==> src/rtl/dff_bank_write_arbiter.sv <==
// Round-robin write arbiter that owns one shared enable-gated flip-flop bank.
// Each grant runs four states: arbitrate, present data, write, verify readback.
module dff_bank_write_arbiter #(
   parameter int N_REQ = 4,
   parameter int WIDTH = 8
) (
   input  logic                   clk,
   input  logic                   rst_n,
   input  logic [N_REQ-1:0]       req,
   input  logic [N_REQ*WIDTH-1:0] din,
   output logic [N_REQ-1:0]       gnt,
   output logic [N_REQ-1:0]       ack,
   output logic [WIDTH-1:0]       bank_d,
   output logic                   bank_en,
   input  logic [WIDTH-1:0]       bank_q,
   input  logic                   err_clr,
   output logic                   busy,
   output logic                   err
);

   localparam int PTR_W = (N_REQ > 2) ? $clog2(N_REQ) : 1;

   typedef enum logic [1:0] {
      S_IDLE  = 2'd0,
      S_GRANT = 2'd1,
      S_WRITE = 2'd2,
      S_CHECK = 2'd3
   } state_t;

   // First set request at or above the pointer, wrapping past N_REQ-1 back to 0.
   function automatic logic [PTR_W-1:0] rr_pick(input logic [N_REQ-1:0] r,
                                                input logic [PTR_W-1:0] p);
      logic [PTR_W-1:0] pick;
      logic             found;
      int               idx;
      pick  = '0;
      found = 1'b0;
      for (int i = 0; i < N_REQ; i++) begin
         idx = (int'(p) + i) % N_REQ;
         if (!found && r[idx[PTR_W-1:0]]) begin
            found = 1'b1;
            pick  = idx[PTR_W-1:0];
         end
      end
      return pick;
   endfunction

   function automatic logic [WIDTH-1:0] din_slice(input logic [N_REQ*WIDTH-1:0] d,
                                                  input logic [PTR_W-1:0] sel);
      logic [WIDTH-1:0] s;
      s = '0;
      for (int i = 0; i < N_REQ; i++) begin
         if (PTR_W'(i) == sel) begin
            s = d[i*WIDTH +: WIDTH];
         end
      end
      return s;
   endfunction

   state_t           r_state;
   state_t           w_state_nxt;
   logic [N_REQ-1:0] r_gnt;
   logic [N_REQ-1:0] w_gnt_nxt;
   logic [N_REQ-1:0] r_ack;
   logic [N_REQ-1:0] w_ack_nxt;
   logic [WIDTH-1:0] r_bank_d;
   logic [WIDTH-1:0] w_bank_d_nxt;
   logic             r_bank_en;
   logic             w_bank_en_nxt;
   logic [WIDTH-1:0] r_hold;
   logic [WIDTH-1:0] w_hold_nxt;
   logic [PTR_W-1:0] r_ptr;
   logic [PTR_W-1:0] w_ptr_nxt;
   logic [PTR_W-1:0] r_widx;
   logic [PTR_W-1:0] w_widx_nxt;
   logic             r_err;
   logic             w_err_nxt;
   logic             r_busy;
   logic             w_busy_nxt;
   logic             w_any;
   logic [PTR_W-1:0] w_win;
   logic [WIDTH-1:0] w_din_sel;
   logic             w_mismatch;

   assign w_any      = |req;
   assign w_win      = rr_pick(req, r_ptr);
   assign w_din_sel  = din_slice(din, w_win);
   assign w_mismatch = (r_state == S_CHECK) && (bank_q != r_hold);

   // State register.
   always_ff @(posedge clk or negedge rst_n) begin
      if (!rst_n) begin
         r_state <= S_IDLE;
      end else begin
         r_state <= w_state_nxt;
      end
   end

   // Next-state logic: only IDLE waits, every other state lasts one cycle.
   always_comb begin
      w_state_nxt = S_IDLE;
      case (r_state)
         S_IDLE: begin
            if (w_any) begin
               w_state_nxt = S_GRANT;
            end else begin
               w_state_nxt = S_IDLE;
            end
         end
         S_GRANT: w_state_nxt = S_WRITE;
         S_WRITE: w_state_nxt = S_CHECK;
         S_CHECK: w_state_nxt = S_IDLE;
         default: w_state_nxt = S_IDLE;
      endcase
   end

   // Output/datapath next values; everything is registered in the block below.
   always_comb begin
      w_gnt_nxt     = r_gnt;
      w_ack_nxt     = r_ack;
      w_bank_d_nxt  = r_bank_d;
      w_bank_en_nxt = r_bank_en;
      w_hold_nxt    = r_hold;
      w_ptr_nxt     = r_ptr;
      w_widx_nxt    = r_widx;
      case (r_state)
         S_IDLE: begin
            if (w_any) begin
               w_gnt_nxt  = N_REQ'(1) << w_win;
               w_hold_nxt = w_din_sel;
               w_widx_nxt = w_win;
            end else begin
               w_gnt_nxt  = '0;
            end
         end
         S_GRANT: begin
            w_bank_d_nxt  = r_hold;
            w_bank_en_nxt = 1'b1;
         end
         S_WRITE: begin
            w_bank_en_nxt = 1'b0;
            w_ack_nxt     = r_gnt;
         end
         S_CHECK: begin
            w_gnt_nxt = '0;
            w_ack_nxt = '0;
            if (r_widx == PTR_W'(N_REQ - 1)) begin
               w_ptr_nxt = '0;
            end else begin
               w_ptr_nxt = r_widx + PTR_W'(1);
            end
         end
         default: begin
            w_gnt_nxt     = '0;
            w_ack_nxt     = '0;
            w_bank_en_nxt = 1'b0;
         end
      endcase

      // A clear in the same cycle as a mismatch wins.
      if (err_clr) begin
         w_err_nxt = 1'b0;
      end else if (w_mismatch) begin
         w_err_nxt = 1'b1;
      end else begin
         w_err_nxt = r_err;
      end

      w_busy_nxt = (w_state_nxt != S_IDLE);
   end

   // Registered outputs and datapath; reset drops bank_en without an edge.
   always_ff @(posedge clk or negedge rst_n) begin
      if (!rst_n) begin
         r_gnt     <= '0;
         r_ack     <= '0;
         r_bank_d  <= '0;
         r_bank_en <= 1'b0;
         r_hold    <= '0;
         r_ptr     <= '0;
         r_widx    <= '0;
         r_err     <= 1'b0;
         r_busy    <= 1'b0;
      end else begin
         r_gnt     <= w_gnt_nxt;
         r_ack     <= w_ack_nxt;
         r_bank_d  <= w_bank_d_nxt;
         r_bank_en <= w_bank_en_nxt;
         r_hold    <= w_hold_nxt;
         r_ptr     <= w_ptr_nxt;
         r_widx    <= w_widx_nxt;
         r_err     <= w_err_nxt;
         r_busy    <= w_busy_nxt;
      end
   end

   assign gnt     = r_gnt;
   assign ack     = r_ack;
   assign bank_d  = r_bank_d;
   assign bank_en = r_bank_en;
   assign busy    = r_busy;
   assign err     = r_err;

endmodule
==> config.mk <==
export PLATFORM = ihp-sg13g2
export DESIGN_NAME = dff_bank_write_arbiter
export DESIGN_NICKNAME = d
export VERILOG_FILES = /design/src/rtl/dff_bank_write_arbiter.sv
export SDC_FILE = /design/constraint.sdc
export NUM_CORES = 1
export LEC_CHECK = 0
export BUFFER_PORTS_ARGS = -buffer_cell sg13g2_buf_2
export CAP_MARGIN = 20
export CORE_ASPECT_RATIO = 1.5
export CORE_MARGIN = 30
export CORE_UTILIZATION = 51
export DETAILED_ROUTE_END_ITERATION = 7
export PLACE_DENSITY = 0.92
export SKIP_CTS_REPAIR_TIMING = 1
export SLEW_MARGIN = 40
export SYNTH_ARGS = -nofsm -noshare
export SYNTH_HDL_FRONTEND = slang
export SYNTH_SLANG_ARGS = --single-unit
export TNS_END_PERCENT = 20
==> constraint.sdc <==
create_clock -name clk -period 1.58 [get_ports clk]
set_input_delay 0.395 -clock clk [delete_from_list [all_inputs] [get_ports clk]]
set_output_delay 0.395 -clock clk [all_outputs]
set_load 0.005 [all_outputs]
==> results of run 1 <==
[layer usage]
metal | vias to the layer above | routed length [µm]
Metal2 | 736 | 4180
Metal5 | - | 0
Metal3 | 40 | 3060
Metal4 | 0 | 163
Metal1 | 848 | -
[cell families (layout without fill, tap and decap cells)]
logic type	count (synthesis)	count (layout)	share of synthesized area, %
buf+inv	28	117	9.46
simple gates	55	55	15.4
mux	3	3	1.69
compound gates	55	55	19.2
flops	33	33	50.2
xor+xnor	9	9	4.05
[metrics by stage]
step | cell area (µm²) | setup WS, ns
6_report | 3910 | 0.254
5_1_grt | 3910 | 0.166
4_1_cts | 3910 | 0.293
3_5_place_dp | 3740 | 0.0848
3_3_place_gp | 3740 | 0.147
2_1_floorplan | 3220 | 0.357
[layout by cell type, fill, tap and decap left out, types with 15 or more instances in the layout]
cell / synthesis / routed
buf_1: 2 / 19
and2_1: 17 / 17
a221oi_1: 15 / 15
dfrbpq_1: 33 / 33
nand2_1: 16 / 16
o21ai_1: 16 / 16
inv_1: 17 / 24
buf_2: 0 / 65
a22oi_1: 16 / 16
[report_power, final]
| group | internal [mW] | total [mW] | switching, mW |
|---|---|---|---|
| clock network | 0.221 | 0.414 | 0.192 |
| logic | 0.487 | 1.07 | 0.585 |
| registers | 1.68 | 1.85 | 0.165 |
[path summary, 6_finish.rpt]
| kind | slack, ns | endpoint | start |
|---|---|---|---|
| worst max-delay path | 0.25 | r_hold[2] | req[2] |
| worst min-delay path | 0.28 | bank_d[0] | bank_d[0] |
| worst max register to register | 0.28 | r_hold[6] | r_ptr[1] |
| worst min register to register | 0.28 | bank_d[0] | bank_d[0] |
| max in group asynchronous | 0.88 | r_hold[7] | rst_n |
| min in group asynchronous | 0.41 | r_state[1] | rst_n |
[worst reg2reg max path: cells and delay by family, from the launching register on]
family	cells	stage delay [ns]
AO/OA/AOI/OAI	4	0.83
flip-flops	1	0.25
AND/OR/NAND/NOR	1	0.09
[flip-flops by register name, indices dropped and copies added, names as in the netlist]
signal,cells
bank_d,8
r_hold,8
ack,4
gnt,4
r_ptr,2
r_state,2
r_widx,2
bank_en,1
busy,1
err,1
[area by class of cell]
cell class	count	area [µm²]
clock buffers	9	131
multi-input cells	122	1300
repair buffers	84	728
fillers	319	2170
flip-flops and latches	33	1620
clock inverters	7	38.1
inverters	17	92.5
==> results_dict.tcl, run 1 <==
set metrics [dict create \
    status "finished, final reports clean" \
    ios 66 \
    rsz0062_at_grt "false" \
    drv_fanout 0 \
    synth_ff_type "dfrbpq_1" \
    min_path_cells 2 \
    ir_worst_vdd_mv 6.93 \
    die_area_mm2 0.0197 \
    synthMostInstantiatedCell "dfrbpq_1" \
    postSynthNetCount 230 \
    max_freq_mhz 754 \
    fin_util_pct 64.3 \
    grt_use_total_pct 5.27 \
    ys_seq_area_share_pct 50.2 \
    setup_viol 0 \
    cp-end-kind "flip-flop" \
    p_per_area_mw_per_mm2 853 \
    worst_ep_arrival_time_ns 1.40 \
    cts_tree "done" \
    cp_common_cell "a221oi_1" \
    r2r_cells 5 \
    holdWs_ns 0.283 \
    io_buffers 65 \
    ys_types 29 \
    grt.metal4_usage_pct 0 \
    grt_pass1_vias 1603 \
    path_buf_inv 2 \
    path_clk_slew_ns 0.04 \
    ys_seq_elements 33 \
    ys_top_cells_by_area "dfrbpq_1, a221oi_1, a22oi_1, and2_1, o21ai_1" \
    diodes 0 \
    routed_wl_mm 7.40 \
    netlist_top_cells_count "dfrbpq_1, and2_1, inv_1" \
    synthCells 183 \
    nets 314 \
    critPathLaunchType "input pin" \
    clock_sinks 33 \
    path_depth 6 \
    grt_max_degree 9 \
    post-route-period-util_pct 83.9 \
    place_inst 256 \
    leakage_nw 157 \
    tightestPinTransition_ns 0.413 \
    hold_class "flip-flop to flip-flop" \
    cts_root_buf "buf_4" \
    drtIter0Drc 96 \
    clock_skew_ns 0.00302 \
    crit_chain "buf_2 > nor2b_1 > a221oi_1 > o21ai_1 > inv_1 > a221oi_1" \
    post_drt_wl_per_cell_um 27.2 \
    antenna_found_initial 0 \
    numCtsBuffers 9 \
    cp_max_fo 8 \
    place_congestion 0.541 \
    cp_top_family "compound AO/OA/AOI/OAI gates" \
    clk_latency_ns 0.21 \
    final_cells 272 \
    drv_slew 0 \
    avgSynthCellArea_um2 17.6 \
    fin_setup_tns_ns 0 \
    vias 1624 \
    start_util_pct 53.0 \
    grt-busiest-layer "Metal2" \
    syn_to_final_growth_pct 21.2 \
    dpl.hpwl_mm 6.18 \
    setup.worst_path.class "input pin to flip-flop" \
    cp_slowest_stage_delay_ns 0.39 \
    final_layout_size_suffix_gt1_share_pct 29.4 \
    tap_cells 0 \
    via_per_inst 5.97 \
    die_h_um 157 \
    grt-ovfl-total 0 \
    fin_crit_ns 1.33 \
    metal2_usage_pct 14.6 \
    synth.cell_area_mm2 0.00322 \
    hold_viol_final 0 \
    htreeDepth 3 \
    drv_cap 0 \
    yosysWarnings 1 \
    ant_nets 0 \
    drcViolationCount 0 \
    power_mw 3.33 \
    core_area_mm2 0.00608 \
    fp.dieW_um 125 \
    crit_slowest_cell "o21ai_1" \
    grt_util_metal3_pct 7.38 \
    relSlewSlack_pct 83.5 \
    rows 25 \
    clockBufferDepth 2 \
    synth_top_area_share_pct 50.2 \
    first_pass_iters 4 \
    grt_first_pass_wirelength_mm 11.0 \
    cp_data_required_time_ns 1.65 \
    yosys.area.top_type "dfrbpq_1" \
]
Power figures use the tool's default switching activity.
==> inputs of run 2 (changes only) <==
==> constraint.sdc (replaced) <==
create_clock -name clk -period 1.28 [get_ports clk]
set_input_delay 0.32 -clock clk [delete_from_list [all_inputs] [get_ports clk]]
set_output_delay 0.32 -clock clk [all_outputs]
set_load 0.005 [all_outputs]
==> results_dict.tcl, run 2 (synthesis results as in run 1) <==
set metrics [dict create \
    drtIter0Drc 125 \
    leakage_nw 153 \
    setup_viol 0 \
    crit_chain "nand2b_1 > nand3_1 > nand3_1 > buf_2 > a22oi_1 > a221oi_1" \
    drv_fanout 0 \
    cp_slowest_stage_delay_ns 0.25 \
    post_drt_wl_per_cell_um 27.7 \
    fin_crit_ns 1.16 \
    layout_common_cells "buf_2, dfrbpq_1, inv_1, buf_1, and2_1" \
    hold_viol_final 0 \
    holdWs_ns 0.218 \
    nets 321 \
    rows 25 \
    core_area_mm2 0.00608 \
    grt-ovfl-total 0 \
    cp-end-kind "flip-flop" \
    switchingPower_mw 1.17 \
    final_common_cell "buf_2" \
    cp_max_fo 8 \
    fin_util_pct 65.5 \
    clock_sinks 33 \
    ir_worst_vdd_mv 30.0 \
    syn_to_final_growth_pct 23.5 \
    clockBufferDepth 2 \
    diodes 0 \
    tap_cells 0 \
    relSlewSlack_pct 89.9 \
    place_inst 263 \
    grt_first_pass_wirelength_mm 11.5 \
    path_clk_slew_ns 0.04 \
    ios 66 \
    final_cells 279 \
    numCtsBuffers 9 \
    postLayoutCellArea_mm2 0.00398 \
    ant_nets 0 \
    dpl.hpwl_mm 6.59 \
    cp_common_cell "nand3_1" \
    path_buf_inv 1 \
    cts_tree "done" \
    min_to "err" \
    place_congestion 0.544 \
    min_path_cells 2 \
    io_buffers 65 \
    setup_slack_ns 0.122 \
    place_area_mm2 0.00381 \
    crit_slowest_cell "dfrbpq_1" \
    vias 1648 \
    cp_data_required_time_ns 1.34 \
    r2r_cells 6 \
    die_area_mm2 0.0197 \
    p_comb_share_pct 32.9 \
    clk_latency_ns 0.21 \
    p_per_area_mw_per_mm2 1050 \
    fin_setup_tns_ns 0 \
    worst_ep_arrival_time_ns 1.22 \
    cp_top_family "simple AND/OR/NAND/NOR gates" \
    r2r_end "r_hold[3]" \
    rsz0062_at_grt "false" \
    final_layout_size_suffix_gt1_share_pct 30.1 \
    post-route-period-util_pct 90.5 \
    p_int_mw 3.00 \
    grt_pass1_vias 1652 \
    start_util_pct 53.0 \
    status "finished, final reports clean" \
    routed_wl_mm 7.72 \
    first_pass_iters 4 \
    dp_slack_ns 0.0134 \
    grt_max_degree 9 \
    max_freq_mhz 863 \
    antenna_found_initial 0 \
    hold_start "err_clr" \
    htreeDepth 3 \
    via_per_inst 5.91 \
    drv_slew 0 \
    cts_root_buf "buf_4" \
    clock_skew_ns 0.00399 \
    grt_use_total_pct 5.47 \
    reg2reg_slack_ns 0.12 \
    fillCellCount 326 \
    reg2reg_from "r_ptr[1]" \
    p_seq_share_pct 54.9 \
    fp.dieW_um 125 \
    power_mw 4.16 \
    setup.worst_path.class "flip-flop to flip-flop" \
    tightestPinTransition_ns 0.254 \
    switching_share_pct 28.1 \
    die_h_um 157 \
    drcViolationCount 0 \
    critPathLaunchType "flip-flop" \
    drv_cap 0 \
    clock_power_share_pct 12.2 \
    hold_class "input pin to flip-flop" \
]
## run 2: cell count changes in the layout (fill, tap and decap cells not counted)
| cell | previous run | this run |
|---|---|---|
| buf_2 | 65 | 68 |
| buf_8 | 0 | 1 |
| buf_1 | 19 | 22 |
## run 2: worst register-to-register path, stage by stage, from the launching register on
cell      delay [ns]
dfrbpq_1        0.25
nand2b_1        0.10
nand3_1         0.13
nand3_1         0.12
buf_2           0.15
a22oi_1         0.10
a221oi_1        0.16
## run 2: worst max path at each step
stage / from / to / slack [ns] / cells past startpoint
floorplan: req[0] / r_hold[0] / 0.13 / 8
global route: r_ptr[1] / r_hold[6] / 0.05 / 6
global placement: req[0] / r_hold[5] / 0.07 / 7
finish: r_ptr[1] / r_hold[3] / 0.12 / 6
detailed placement: req[0] / r_hold[6] / 0.01 / 7
CTS: r_ptr[1] / r_hold[6] / 0.15 / 6
## run 2: layer usage
layer / global-route usage (%) / routed length (µm)
Metal2: 14.9 / 4200
Metal3: 7.51 / 3070
Metal4: 0.506 / 458
Metal5: 0 / 0
## run 2: layout make-up
class	instances	area [µm²]	area share, %
Clock inverter	7	38.1	0.958
Multi-Input combinational cell	122	1300	32.7
Inverter	17	92.5	2.33
Timing Repair Buffer	91	800	20.1
Clock buffer	9	131	3.28
Sequential cell	33	1620	40.6
## run 2: power by group through the flow
| stage | clock (mW) | combinational (mW) | sequential, mW |
|---|---|---|---|
| floorplan | 0 | 0.994 | 2.25 |
| global route | 0.571 | 1.53 | 2.32 |
| detailed placement | 0 | 1.37 | 2.31 |
| CTS | 0.519 | 1.39 | 2.29 |
| finish | 0.508 | 1.37 | 2.29 |
| global placement | 0 | 1.31 | 2.29 |
==> inputs of run 3 (changes only) <==
--- a/config.mk
+++ b/config.mk
@@ -9,9 +9,10 @@
 export CAP_MARGIN = 20
 export CORE_ASPECT_RATIO = 1.5
 export CORE_MARGIN = 30
-export CORE_UTILIZATION = 51
+export CORE_UTILIZATION = 53
+export CTS_BUF_LIST = sg13g2_buf_2
 export DETAILED_ROUTE_END_ITERATION = 7
-export PLACE_DENSITY = 0.92
+export PLACE_DENSITY = 0.95
 export SKIP_CTS_REPAIR_TIMING = 1
 export SLEW_MARGIN = 40
 export SYNTH_ARGS = -nofsm -noshare
==> results_dict.tcl, run 3 (synthesis results as in run 1) <==
set metrics [dict create \
    status "finished, final reports clean" \
    fin_util_pct 66.0 \
    min_to "err" \
    die_area_mm2 0.0192 \
    path_clk_slew_ns 0.06 \
    leakage_nw 149 \
    rsz0062_at_grt "false" \
    fp.dieW_um 124 \
    htreeDepth 3 \
    grt_pass1_vias 1656 \
    drcViolationCount 0 \
    cts_root_buf "buf_2" \
    nets 322 \
    clock_sinks 33 \
    core_area_mm2 0.00599 \
    worst_ep_arrival_time_ns 1.30 \
    hold_viol_final 0 \
    max_freq_mhz 851 \
    reg2reg_slack_ns 0.11 \
    start_util_pct 53.8 \
    post-route-period-util_pct 91.8 \
    cp_data_required_time_ns 1.40 \
    grt-ovfl-total 0 \
    drv_cap 0 \
    r2r_cells 6 \
    grt_max_degree 9 \
    setup_viol 0 \
    drv_fanout 0 \
    final_common_cell "buf_2" \
    via_per_inst 5.89 \
    grt_use_total_pct 5.41 \
    hold_start "err_clr" \
    place_congestion 0.552 \
    io_buffers 65 \
    antenna_found_initial 0 \
    dpl.hpwl_mm 6.41 \
    final_layout_size_suffix_gt1_share_pct 31.1 \
    cp-end-kind "flip-flop" \
    fin_crit_ns 1.17 \
    post_drt_wl_per_cell_um 26.9 \
    drv_slew 0 \
    clk_latency_ns 0.24 \
    cp_max_fo 8 \
    setup_slack_ns 0.105 \
    routed_wl_mm 7.53 \
    vias 1648 \
    p_per_area_mw_per_mm2 1030 \
    grt_first_pass_wirelength_mm 11.2 \
    dp_slack_ns -0.0874 \
    ir_worst_vdd_mv 12.0 \
    drtIter0Drc 132 \
    ant_nets 0 \
    power_mw 4.07 \
    layout_common_cells "buf_2, dfrbpq_1, inv_1, buf_1, and2_1" \
    diodes 0 \
    critPathLaunchType "flip-flop" \
    r2r_end "r_hold[6]" \
    rows 25 \
    tightestPinTransition_ns 0.242 \
    first_pass_iters 4 \
    setup.worst_path.class "flip-flop to flip-flop" \
    tap_cells 0 \
    cts_tree "done" \
    relSlewSlack_pct 90.4 \
    hold_class "input pin to flip-flop" \
    reg2reg_from "r_ptr[0]" \
    clock_skew_ns 0.00948 \
    ios 66 \
    syn_to_final_growth_pct 22.7 \
    die_h_um 156 \
    numCtsBuffers 9 \
    clockBufferDepth 2 \
    min_path_cells 2 \
]
-- run 3: through the flow --
step	std cells	hold slack, ns	setup TNS (ns)	instance area, µm²
3_5_place_dp	261	0.275	-0.223	3800
2_1_floorplan	183	0.270	0	3220
4_1_cts	277	0.192	0	3920
3_3_place_gp	261	0.271	-0.0460	3800
5_1_grt	280	0.159	0	3950
6_report	280	0.193	0	3950
-- run 3: per-layer routing --
metal	up-vias	wire length (µm)	share of wire, %	GRT usage, %
Metal1	863	-	-	-
Metal2	723	4260	57	15.2
Metal3	62	3000	40	7.45
Metal4	0	279	3.7	0
Metal5	-	0	0	0
-- run 3: worst max-delay path by stage --
stage / to / cells past startpoint / from
3_5_place_dp: r_hold[5] / 6 / req[2]
5_1_grt: r_hold[6] / 6 / r_ptr[1]
2_1_floorplan: r_hold[0] / 8 / req[0]
6_report: r_hold[6] / 6 / r_ptr[0]
3_3_place_gp: r_hold[2] / 6 / req[2]
4_1_cts: r_hold[6] / 6 / r_ptr[0]
-- run 3: area by class of cell --
class | instances | area [µm²]
inverters | 17 | 92.5
clock inverters | 7 | 38.1
repair buffers | 92 | 824
multi-input cells | 122 | 1300
flip-flops and latches | 33 | 1620
fillers | 312 | 2030
clock buffers | 9 | 81.6
-- run 3: power by group --
group          switching, mW  internal, mW  total [mW]
clock network          0.236         0.154       0.390
registers              0.209          2.07        2.28
logic                  0.722         0.680        1.40
total                   1.17          2.90        4.07
-- run 3: worst max-delay path, cell delays in order, from the launching register on --
cell,delay [ns]
dfrbpq_1,0.23
nand2b_1,0.10
or2_2,0.09
nand3_1,0.19
buf_2,0.18
a221oi_1,0.19
a221oi_1,0.07
